### src/rtl/bvh_fetch_arbiter.sv
// bvh_fetch_arbiter: shares one fixed-latency BVH memory read port between
// NUM_REQ traversal requesters. Round-robin grant, one outstanding fetch per
// requester, response routed back through a MEM_LAT-deep tag pipeline.
// Optional build macro: BVH_ARB_COALESCE_EN -- requesters asking for the same
// node index as the round-robin winner are granted alongside it and share
// the single memory read.
module bvh_fetch_arbiter #(
  parameter int NUM_REQ = 2,
  parameter int IDX_W   = 16,
  parameter int DATA_W  = 256,
  parameter int MEM_LAT = 2
) (
  input  logic                     clk,
  input  logic                     reset,
  input  logic [NUM_REQ-1:0]       req,
  input  logic [NUM_REQ*IDX_W-1:0] req_idx,
  output logic [NUM_REQ-1:0]       gnt,
  output logic [NUM_REQ-1:0]       rsp_valid,
  output logic [DATA_W-1:0]        rsp_data,
  output logic                     mem_rd_en,
  output logic [IDX_W-1:0]         mem_rd_addr,
  input  logic [DATA_W-1:0]        mem_rd_data
);

  localparam int PTR_W = (NUM_REQ > 1) ? $clog2(NUM_REQ) : 1;

  logic [PTR_W-1:0]   rr_ptr_q, rr_ptr_d;
  logic [NUM_REQ-1:0] pend_q, pend_d;
  logic [NUM_REQ-1:0] tag_q [MEM_LAT];
  logic [NUM_REQ-1:0] rsp_valid_q;
  logic [DATA_W-1:0]  rsp_data_q;

  logic [NUM_REQ-1:0] elig_s;
  logic [NUM_REQ-1:0] gnt_s;
  logic [NUM_REQ-1:0] tag_exit_s;
  logic [PTR_W-1:0]   winner_s;
  logic [PTR_W-1:0]   cand_s;
  logic               found_s;
  logic               hit_s;
  logic [IDX_W-1:0]   idx_arr_s [NUM_REQ];
  logic [IDX_W-1:0]   win_idx_s;

  // Round-robin winner search, grant vector, memory request and next state.
  always_comb begin
    for (int i = 0; i < NUM_REQ; i++) begin
      idx_arr_s[i] = req_idx[i*IDX_W +: IDX_W];
    end
    // No grants while reset is held, so nothing enters the tag pipe.
    elig_s   = reset ? {NUM_REQ{1'b0}} : (req & ~pend_q);
    found_s  = 1'b0;
    winner_s = {PTR_W{1'b0}};
    cand_s   = {PTR_W{1'b0}};
    hit_s    = 1'b0;
    for (int k = 0; k < NUM_REQ; k++) begin
      cand_s   = PTR_W'((int'(rr_ptr_q) + k) % NUM_REQ);
      hit_s    = ~found_s & elig_s[cand_s];
      winner_s = hit_s ? cand_s : winner_s;
      found_s  = found_s | hit_s;
    end
    win_idx_s = idx_arr_s[winner_s];

    gnt_s           = {NUM_REQ{1'b0}};
    gnt_s[winner_s] = found_s;
`ifdef BVH_ARB_COALESCE_EN
    for (int j = 0; j < NUM_REQ; j++) begin
      gnt_s[j] = gnt_s[j] | (found_s & elig_s[j] & (idx_arr_s[j] == win_idx_s));
    end
`else
    gnt_s = gnt_s;
`endif

    gnt         = gnt_s;
    mem_rd_en   = found_s;
    mem_rd_addr = found_s ? win_idx_s : {IDX_W{1'b0}};

    // Pointer advances past the round-robin winner only, even when coalescing.
    rr_ptr_d   = found_s ? PTR_W'((int'(winner_s) + 1) % NUM_REQ) : rr_ptr_q;
    tag_exit_s = tag_q[MEM_LAT-1];
    // A new grant sets pend; set takes priority over the response clear.
    pend_d     = (pend_q & ~tag_exit_s) | gnt_s;
  end

  // State registers: pointer, pending mask, tag pipe and registered response.
  always_ff @(posedge clk) begin
    if (reset) begin
      rr_ptr_q    <= {PTR_W{1'b0}};
      pend_q      <= {NUM_REQ{1'b0}};
      rsp_valid_q <= {NUM_REQ{1'b0}};
      rsp_data_q  <= {DATA_W{1'b0}};
      for (int s = 0; s < MEM_LAT; s++) begin
        tag_q[s] <= {NUM_REQ{1'b0}};
      end
    end else begin
      rr_ptr_q <= rr_ptr_d;
      pend_q   <= pend_d;
      tag_q[0] <= gnt_s;
      for (int s = 1; s < MEM_LAT; s++) begin
        tag_q[s] <= tag_q[s-1];
      end
      rsp_valid_q <= tag_exit_s;
      // Data is only captured for a live tag; otherwise the last word is held.
      if (tag_exit_s != {NUM_REQ{1'b0}}) begin
        rsp_data_q <= mem_rd_data;
      end else begin
        rsp_data_q <= rsp_data_q;
      end
    end
  end

  assign rsp_valid = rsp_valid_q;
  assign rsp_data  = rsp_data_q;

endmodule

### config.mk
export PLATFORM = asap7
export DESIGN_NAME = bvh_fetch_arbiter
export DESIGN_NICKNAME = d
export VERILOG_FILES = /design/src/rtl/bvh_fetch_arbiter.sv
export SDC_FILE = /design/constraint.sdc
export NUM_CORES = 1
export LEC_CHECK = 0
export BUFFER_PORTS_ARGS = -buffer_cell BUFx2_ASAP7_75t_R
export CORE_ASPECT_RATIO = 0.75
export CORE_MARGIN = 1
export CORE_UTILIZATION = 44
export CORNER = BC
export DETAILED_ROUTE_END_ITERATION = 10
export GPL_ROUTABILITY_DRIVEN = 1
export MAX_ROUTING_LAYER = M5
export PLACE_DENSITY_LB_ADDON = 0.15
export SLEW_MARGIN = 20
export SYNTH_ARGS = -nofsm -noshare
export SYNTH_HDL_FRONTEND = slang
export SYNTH_SLANG_ARGS = --single-unit
### constraint.sdc
# times in ps, capacitances in fF
create_clock -name clk -period 170 [get_ports clk]
set_input_delay 42.5 -clock clk [delete_from_list [all_inputs] [get_ports clk]]
set_output_delay 42.5 -clock clk [all_outputs]
set_load 10 [all_outputs]
==> impl_metrics.env, run 1 <==
export IMPL_rsz0062_at_grt="yes"
export IMPL_viasPerCell=7.09
export IMPL_utilization_pct=67.3
export IMPL_synth_area_um2=155
export IMPL_cp_slowest_cell="DFFHQNx1"
export IMPL_place_congestion=0.702
export IMPL_yosysUniqueCellTypes=19
export IMPL_vias=13600
export IMPL_grt_pass1_vias=12600
export IMPL_m3WireLength_um=2050
export IMPL_cts_buffer_depth=3
export IMPL_dieHeight_um=18.2
export IMPL_crit_fanout=18
export IMPL_clkSinkCount=265
export IMPL_drtIter0Drc=456
export IMPL_cts_tree="done"
export IMPL_ys_seq_area_share_pct=49.9
export IMPL_min_path_type="primary input to flip-flop"
export IMPL_setup_viol=218
export IMPL_m4_length_um=661
export IMPL_synth_ff_type="DFFHQNx1"
export IMPL_crit_buf_inv=2
export IMPL_synth_seq_cells=265
export IMPL_peakVddDrop_mv=25.6
export IMPL_syn2layout_area_growth_pct=49.6
export IMPL_finalCriticalPeriod_ps=252
export IMPL_ios=569
export IMPL_failed_checks="setup timing"
export IMPL_final_hold_violation_count=0
export IMPL_drive_gt1_share_pct=62.0
export IMPL_drcViolationCount=0
export IMPL_fin_ws_ps=-81.9
export IMPL_status="finished, violations left"
export IMPL_crit_type="flip-flop to output pin"
export IMPL_drt_first_pass_iters=4
export IMPL_post_route_period_util_pct=148
export IMPL_power_density_nw_per_um2=29900
export IMPL_relSlewSlack_pct=68.0
export IMPL_clkTransAtPathRegs_ps=19
export IMPL_start_util_pct=45.0
export IMPL_layout_common_cells="BUFx6f (310), BUFx2 (293), DFFHQNx1 (263), OA211x2 (258), AO21x1 (256)"
export IMPL_r2r_start="tag_q[0][3]"
export IMPL_power_leakage_nw=172
export IMPL_arrival_ps=209
export IMPL_grt_pass1_wl_um=6970
export IMPL_cp_cell_sequence="AND2x4 -> AOI211x1 -> BUFx6f -> AO22x1 -> BUFx6f"
export IMPL_max_clock_freq_mhz=3970
export IMPL_nFillCells=1640
export IMPL_num_antenna_cells=0
export IMPL_final_common_cell="BUFx6f"
export IMPL_h_tree_depth=1
export IMPL_cpMostUsedCell="BUFx6f"
export IMPL_max_cap_violations=0
export IMPL_cts_root_buf="BUFx8"
export IMPL_core_area_um2=344
export IMPL_endpoint_kind="output pin"
export IMPL_grt_total_usage_pct=16.2
export IMPL_r2r_end="rsp_data[62]"
export IMPL_synth_nets=1480
export IMPL_postRouteWirelength_um=4750
export IMPL_hold_start="mem_rd_data[216]"
export IMPL_final_area_um2=232
export IMPL_dpl_cell_area_um2=197
export IMPL_synth_area_leaders="DFFHQNx1 (50%), OA211x2 (19%), AO21x1 (14%)"
export IMPL_syn_area_per_cell_um2=0.130
export IMPL_gr_total_overflow=0
export IMPL_dpl_hpwl_um=3460
export IMPL_whs_ps=5.59
export IMPL_maxSlewViolCount=0
export IMPL_required_ps=128
export IMPL_cts_buffers=15
export IMPL_reg2reg_depth=4
export IMPL_nNetsFinal=2081
export IMPL_synth_top_area_share_pct=49.9
export IMPL_hold_buffers=0
export IMPL_cpLargestDelayFamily="flip-flops"
export IMPL_wire_per_inst_um=2.48
export IMPL_wl_m2_um=1630
export IMPL_cp_start_kind="flip-flop"
export IMPL_rrSetupSlack_ps=-1
export IMPL_die_area_um2=432
export IMPL_port_buffers=568
export IMPL_die_x_um=23.7
export IMPL_hold_path_end="rsp_data[216]"
export IMPL_crit_path_max_incr_delay_ps=43
export IMPL_fp_row_count=59
export IMPL_synth_warning_count=1
export IMPL_hold_depth=3
export IMPL_grt_max_degree=71
export IMPL_finClkSkew_ps=5.70
export IMPL_worst_pin_slew_ps=102
export IMPL_ant_nets=0
export IMPL_synthCells=1188
export IMPL_clock_latency_ps=63
export IMPL_async_flop_share_pct=0
export IMPL_synth_top_area_cell="DFFHQNx1"
## layout make-up
type	count	area (um2)	share of cell area (%)
flip-flops and latches	265	77.3	33.4
repair buffers	700	75.1	32.4
multi-input cells	548	56.8	24.5
inverters	259	13.0	5.61
clock buffers	23	5.77	2.49
well taps	118	3.44	1.48
clock inverters	2	0.321	0.138
## where the power goes
part	internal (mW)	leakage, nW	switching, mW
Clock	0.955	5.93	0.855
Sequential	2.67	43.4	0.0825
Combinational	1.04	123	1.31
Total	4.67	172	2.25
## per-stage QoR
| step | instances | power (mW) | worst slack (ps) | TNS [ps] |
|---|---|---|---|---|
| 2_1_floorplan | 1188 | 4.21 | -29.1 | -354 |
| 3_3_place_gp | 1818 | 4.71 | -36.6 | -2327 |
| 3_5_place_dp | 1818 | 4.71 | -38.5 | -2470 |
| 4_1_cts | 1873 | 6.86 | -80.9 | -2408 |
| 5_1_grt | 1915 | 7.06 | -86.4 | -3467 |
| 6_report | 1915 | 6.92 | -81.9 | -1840 |
## what timing repair did
| action | in CTS | in global routing |
|---|---|---|
| setup buffers | 30 | 42 |
| pin swaps | 2 | 1 |
| endpoints found under the setup margin | 277 | 288 |
| cloned | 1 | 0 |
| resized for setup | 846 | 99 |
## worst max-delay path by stage
stage | from | to | slack (ps) | cells after the start
3_3_place_gp | req[0] | mem_rd_addr[12] | -37 | 5
5_1_grt | pend_q[0] | mem_rd_addr[6] | -86 | 5
6_report | pend_q[0] | mem_rd_addr[6] | -82 | 5
3_5_place_dp | req[0] | mem_rd_addr[14] | -38 | 5
2_1_floorplan | pend_q[0] | mem_rd_addr[11] | -29 | 4
4_1_cts | pend_q[0] | mem_rd_addr[12] | -81 | 4
## layer usage
metal  global-route usage (%)  part of all wire [%]
M5                       6.18                   8.7
M6                          -                     0
M3                       22.2                    43
M2                       27.1                    34
M7                          -                     0
M4                       6.58                    14
## kinds of logic (layout without fill, tap and decap cells)
family                 after synthesis  after routing  synth area share [%]
buffers and inverters              376            984                  13.6
flip-flops                         265            265                  49.9
AND/OR/NAND/NOR                     12             12                 0.753
AO/OA/AOI/OAI                      535            536                  35.8
## registers in the layout (all words and copies together) (netlist names)
signal,count
rsp_valid,2
rr_ptr_q,1
tag_q,4
rsp_data,256
pend_q,2
## tightest hold or removal path: stages
cell and delay [ps]:
BUFx2 10, AND2x2 13, OA21x2 16
## Yosys cell counts, types with 2 or more instances
cell type / number
BUFx3: 52
AO21x1: 256
OA211x2: 257
INVx1: 259
BUFx4f: 4
NAND2x1: 2
BUFx6f: 3
AO22x2: 7
DFFHQNx1: 265
AOI211x1: 3
NOR2x1: 7
BUFx2: 58
AO22x1: 9
No activity file was read; power rests on OpenSTA's default activity.
==> run 2, diff against run 1 <==
CORE_UTILIZATION = 48   (was 44)
CTS_CLUSTER_DIAMETER = 40   (was not set)
clock period = 264 ps   (was 170 ps; I/O delays follow)
==> run 2 against run 1 <==
Net effect:
- the run still ends with setup timing unresolved
- count of clock-buffer cells in the layout grew 30
- setup slack improved by 64 ps
- power is 38% lower
- sequential share of layout area is 4.6 points higher
- largest cell class unchanged
- wire length fell by 5.7%
- utilization decreased by 3.4 points
==> impl_metrics.env, run 2 (synthesized netlist as in run 1, its figures left out) <==
export IMPL_status="finished, violations left"
export IMPL_failed_checks="setup timing"
export IMPL_crit_type="flip-flop to output pin"
export IMPL_postRouteWirelength_um=4480
export IMPL_finClkSkew_ps=3.95
export IMPL_p_comb_share_pct=28.7
export IMPL_crit_fanout=9
export IMPL_r2r_end="rsp_data[100]"
export IMPL_dpl_hpwl_um=3180
export IMPL_rsz0062_at_grt="yes"
export IMPL_dieHeight_um=17.6
export IMPL_nNetsFinal=1991
export IMPL_largest_reg_flops=256
export IMPL_cp_start_kind="flip-flop"
export IMPL_finalCriticalPeriod_ps=282
export IMPL_cts_tree="done"
export IMPL_required_ps=198
export IMPL_max_cap_violations=0
export IMPL_drtIter0Drc=535
export IMPL_worst_pin_slew_ps=278
export IMPL_r2r_start="tag_q[0][2]"
export IMPL_max_clock_freq_mhz=3540
export IMPL_final_common_cell="BUFx2"
export IMPL_grt_util_m4_pct=7.04
export IMPL_hold_buffers=0
export IMPL_gr_total_overflow=0
export IMPL_cts_root_buf="BUFx4"
export IMPL_drt_first_pass_iters=4
export IMPL_layout_common_cells="BUFx2 (555), DFFHQNx1 (263), INVx1 (258), OA211x2 (258), AO21x1 (256)"
export IMPL_nFillCells=1692
export IMPL_fin_ws_ps=-18.2
export IMPL_clkTransAtPathRegs_ps=13
export IMPL_top_usage_layer="M2"
export IMPL_drcViolationCount=0
export IMPL_endpoint_kind="output pin"
export IMPL_p_int_mw=2.90
export IMPL_placed_cells=1774
export IMPL_place_congestion=0.675
export IMPL_crit_path_start="pend_q[0]"
export IMPL_viasPerCell=7.21
export IMPL_wire_per_inst_um=2.44
export IMPL_fp_row_count=57
export IMPL_switching_share_pct=32.2
export IMPL_drive_gt1_share_pct=53.7
export IMPL_final_hold_violation_count=0
export IMPL_crit_end="mem_rd_addr[15]"
export IMPL_arrival_ps=216
export IMPL_rrSetupSlack_ps=24
export IMPL_stdcell_count=1836
export IMPL_power_leakage_nw=131
export IMPL_clkSinkCount=265
export IMPL_core_area_um2=318
export IMPL_cts_buffer_depth=3
export IMPL_power_density_nw_per_um2=21000
export IMPL_p_clk_share_pct=30.0
export IMPL_grt_use_m2_pct=28.8
export IMPL_vias=13200
export IMPL_peakVddDrop_mv=7.28
export IMPL_ant_nets=0
export IMPL_post_place_ws_ps=7.62
export IMPL_maxSlewViolCount=0
export IMPL_clock_latency_ps=74
export IMPL_port_buffers=568
export IMPL_syn2layout_area_growth_pct=31.3
export IMPL_h_tree_depth=1
export IMPL_grt_max_degree=258
export IMPL_cts_buffers=29
export IMPL_share_seq_of_total_power_pct=41.3
export IMPL_grtUsagem3_pct=22.1
export IMPL_utilization_pct=63.9
export IMPL_switchingPower_mw=1.38
export IMPL_die_area_um2=399
export IMPL_grt_pass1_wl_um=6540
export IMPL_grt_pass1_vias=12300
export IMPL_power_mw=4.27
export IMPL_start_util_pct=48.7
export IMPL_grt_total_usage_pct=16.7
export IMPL_setup_tns_ps=-273
export IMPL_ios=569
export IMPL_relSlewSlack_pct=13.3
export IMPL_post_route_period_util_pct=107
export IMPL_die_x_um=22.7
export IMPL_setup_viol=18
export IMPL_reg2reg_depth=3
export IMPL_num_antenna_cells=0
export IMPL_min_path_type="primary input to flip-flop"
==> run 2: cell types whose count changed in the layout (fill, tap and decap cells not counted), sizes merged <==
| cell | delta |
|---|---|
| BUF | -74 |
| INV | -1 |
==> run 2: timing repair <==
action | in CTS | in global routing
setup buffers | 4 | 1
gates cloned | 1 | 1
pin swaps | 3 | 1
endpoints found under the setup margin | 18 | 82
endpoints found under the hold margin | 0 | 0
resized for setup | 54 | 4
==> run 2: metrics by stage <==
stage | instance area, um2 | hold slack (ps)
finish | 203 | 16.1
global route | 203 | 10.4
CTS | 203 | 13.0
detailed placement | 193 | 33.1
global placement | 193 | 33.2
floorplan | 155 | 32.7
==> run 2: worst min path at each step <==
stage | startpoint | endpoint | slack, ps | cells past startpoint
2_1_floorplan | tag_q[0][0] | tag_q[0][2] | 33 | 1
3_3_place_gp | tag_q[0][1] | tag_q[0][3] | 33 | 1
3_5_place_dp | tag_q[0][1] | tag_q[0][3] | 33 | 1
4_1_cts | req[0] | rr_ptr_q | 13 | 3
5_1_grt | req[0] | rr_ptr_q | 10 | 3
6_report | req[0] | rr_ptr_q | 16 | 3
==> run 2: critical path, stage by stage, from the launching register on <==
cell	delay, ps
DFFHQNx1	40
AND2x4	20
OA211x2	36
AO22x1	26
BUFx6f	17
==> run 2: metal layers <==
layer  part of all wire [%]  routed length, um  up-vias
M1                        -                  -     5045
M2                       34               1550     6721
M3                       40               1810     1081
M4                       16                719      398
M5                      9.0                402        0
M6                        0                  0        0
M7                        0                  0        -
==> run 2: power by group through the flow <==
stage / clock [mW] / sequential [mW] / combinational, mW
final: 1.28 / 1.77 / 1.23
after CTS: 1.29 / 1.77 / 1.22
after global placement: 0 / 1.81 / 1.19
after floorplan: 0 / 1.81 / 0.904
after global routing: 1.34 / 1.77 / 1.26
after detailed placement: 0 / 1.81 / 1.19
==> run 2: layout make-up <==
cell class	count	area [um2]	area share (%)
clock buffers	53	7.90	3.89
clock inverters	1	0.0729	0.0358
inverters	259	11.4	5.58
multi-input cells	548	56.7	27.9
flip-flops and latches	265	77.3	38.0
well taps	114	3.32	1.63
repair buffers	596	46.7	23.0
==> run 3, diff against run 2 <==
--- a/constraint.sdc
+++ b/constraint.sdc
@@ -4,2 +4,2 @@
 set_output_delay 66 -clock clk [all_outputs]
-set_load 10 [all_outputs]
+set_load 5 [all_outputs]
==> run 3 against run 2 <==
Net effect:
- the run still ends with setup timing unresolved
- cell area decreased by 1.3%
- clock skew increased by 0.52 ps
- worst hold slack got worse by 0.058 ps
- power decreased by 11%
- maximum frequency increased by 1.1%
- critical path type unchanged
==> impl_metrics.env, run 3 (synthesized netlist as in run 1, its figures left out) <==
export IMPL_cts_tree="done"
export IMPL_nFillCells=1722
export IMPL_die_area_um2=399
export IMPL_start_util_pct=48.7
export IMPL_crit_path_start="pend_q[1]"
export IMPL_layout_common_cells="BUFx2 (561), DFFHQNx1 (263), INVx1 (258), OA211x2 (258), AO21x1 (256)"
export IMPL_min_path_type="primary input to flip-flop"
export IMPL_crit_end="mem_rd_addr[15]"
export IMPL_clkTransAtPathRegs_ps=12
export IMPL_final_hold_violation_count=0
export IMPL_core_area_um2=318
export IMPL_maxSlewViolCount=0
export IMPL_seq_area_um2=77.3
export IMPL_peakVddDrop_mv=6.60
export IMPL_clkSinkCount=265
export IMPL_dpl_hpwl_um=3220
export IMPL_multi_input_area_um2=56.8
export IMPL_finalCriticalPeriod_ps=279
export IMPL_setup_viol=17
export IMPL_ios=569
export IMPL_max_clock_freq_mhz=3580
export IMPL_rsz0062_at_grt="yes"
export IMPL_num_antenna_cells=0
export IMPL_required_ps=198
export IMPL_drtIter0Drc=514
export IMPL_relSlewSlack_pct=19.9
export IMPL_m4_length_um=701
export IMPL_vias=13300
export IMPL_ant_nets=0
export IMPL_drive_gt1_share_pct=53.4
export IMPL_post_route_period_util_pct=106
export IMPL_power_leakage_nw=128
export IMPL_largest_reg_flops=256
export IMPL_arrival_ps=213
export IMPL_power_density_nw_per_um2=19000
export IMPL_cp_start_kind="flip-flop"
export IMPL_status="finished, violations left"
export IMPL_gr_total_overflow=0
export IMPL_h_tree_depth=1
export IMPL_max_cap_violations=0
export IMPL_place_congestion=0.686
export IMPL_fin_ws_ps=-15.2
export IMPL_reg2reg_depth=3
export IMPL_hold_buffers=0
export IMPL_drt_first_pass_iters=4
export IMPL_wl_m2_um=1530
export IMPL_final_common_cell="BUFx2"
export IMPL_grt_max_degree=258
export IMPL_grt_pass1_vias=12400
export IMPL_grt_total_usage_pct=16.8
export IMPL_cts_buffer_depth=3
export IMPL_worst_pin_slew_ps=256
export IMPL_rrSetupSlack_ps=27
export IMPL_grt_pass1_wl_um=6590
export IMPL_postRouteWirelength_um=4480
export IMPL_port_buffers=568
export IMPL_syn2layout_area_growth_pct=29.7
export IMPL_power_mw=3.82
export IMPL_r2r_end="rsp_data[128]"
export IMPL_clock_latency_ps=73
export IMPL_fp_row_count=57
export IMPL_whs_ps=16.1
export IMPL_viasPerCell=7.26
export IMPL_wire_per_inst_um=2.45
export IMPL_dieHeight_um=17.6
export IMPL_nNetsFinal=1993
export IMPL_finClkSkew_ps=4.46
export IMPL_cts_root_buf="BUFx4"
export IMPL_m3WireLength_um=1870
export IMPL_cts_buffers=29
export IMPL_endpoint_kind="output pin"
export IMPL_crit_fanout=18
export IMPL_die_x_um=22.7
export IMPL_drcViolationCount=0
export IMPL_crit_type="flip-flop to output pin"
export IMPL_r2r_start="tag_q[0][3]"
export IMPL_failed_checks="setup timing"
==> run 3: final cells by class <==
class,instances,share of cell area (%)
Tap cell,114,1.66
Inverter,259,5.66
Sequential cell,265,38.5
Clock buffer,44,3.13
Timing Repair Buffer,598,22.8
Multi-Input combinational cell,548,28.3
==> run 3: routing by layer <==
layer / global-route usage (%) / up-vias / part of all wire [%]
M1: - / 5039 / -
M2: 28.5 / 6774 / 34
M7: - / - / 0
M3: 22.9 / 1085 / 42
M5: 5.66 / 0 / 8.5
M6: - / 0 / 0
M4: 7.08 / 377 / 16
==> run 3: what timing repair did <==
action                                  CTS  global route
resized for setup                        36             0
cloned                                    1             0
setup buffers                             5             0
endpoints found under the setup margin   18            18
pin swaps                                 3             0
==> run 3: worst min-delay path by stage <==
stage / from / end / slack (ps) / depth (start not counted)
after global routing: req[1] / tag_q[0][1] / 10 / 3
after floorplan: tag_q[0][0] / tag_q[0][2] / 33 / 1
final: req[1] / tag_q[0][1] / 16 / 3
after global placement: tag_q[0][1] / tag_q[0][3] / 33 / 1
after CTS: req[1] / tag_q[0][1] / 12 / 3
after detailed placement: tag_q[0][1] / tag_q[0][3] / 34 / 1
==> run 3: per-stage QoR <==
stage	std cells	setup WS [ps]	instance area, um2	setup TNS, ps	util, %
4_1_cts	1827	-16.2	200	-246	63.0
2_1_floorplan	1188	33.3	155	0	-
3_5_place_dp	1777	14.0	193	0	60.6
3_3_place_gp	1777	15.7	193	0	60.6
5_1_grt	1828	-26.2	201	-413	63.1
6_report	1828	-15.2	201	-220	63.1
==> run 3: power breakdown <==
part | leakage, nW | internal (mW) | total (mW) | switching [mW]
combinational | 79.6 | 0.423 | 0.957 | 0.534
clock | 5.20 | 0.582 | 1.09 | 0.512
sequential | 43.4 | 1.73 | 1.77 | 0.0402
total | 128 | 2.73 | 3.82 | 1.09
==> run 3: critical path: stages (launching register included) <==
cell	delay [ps]
DFFHQNx1	45
NAND2x2	18
AOI211x1	13
BUFx6f	21
AO22x1	21
BUFx3	17
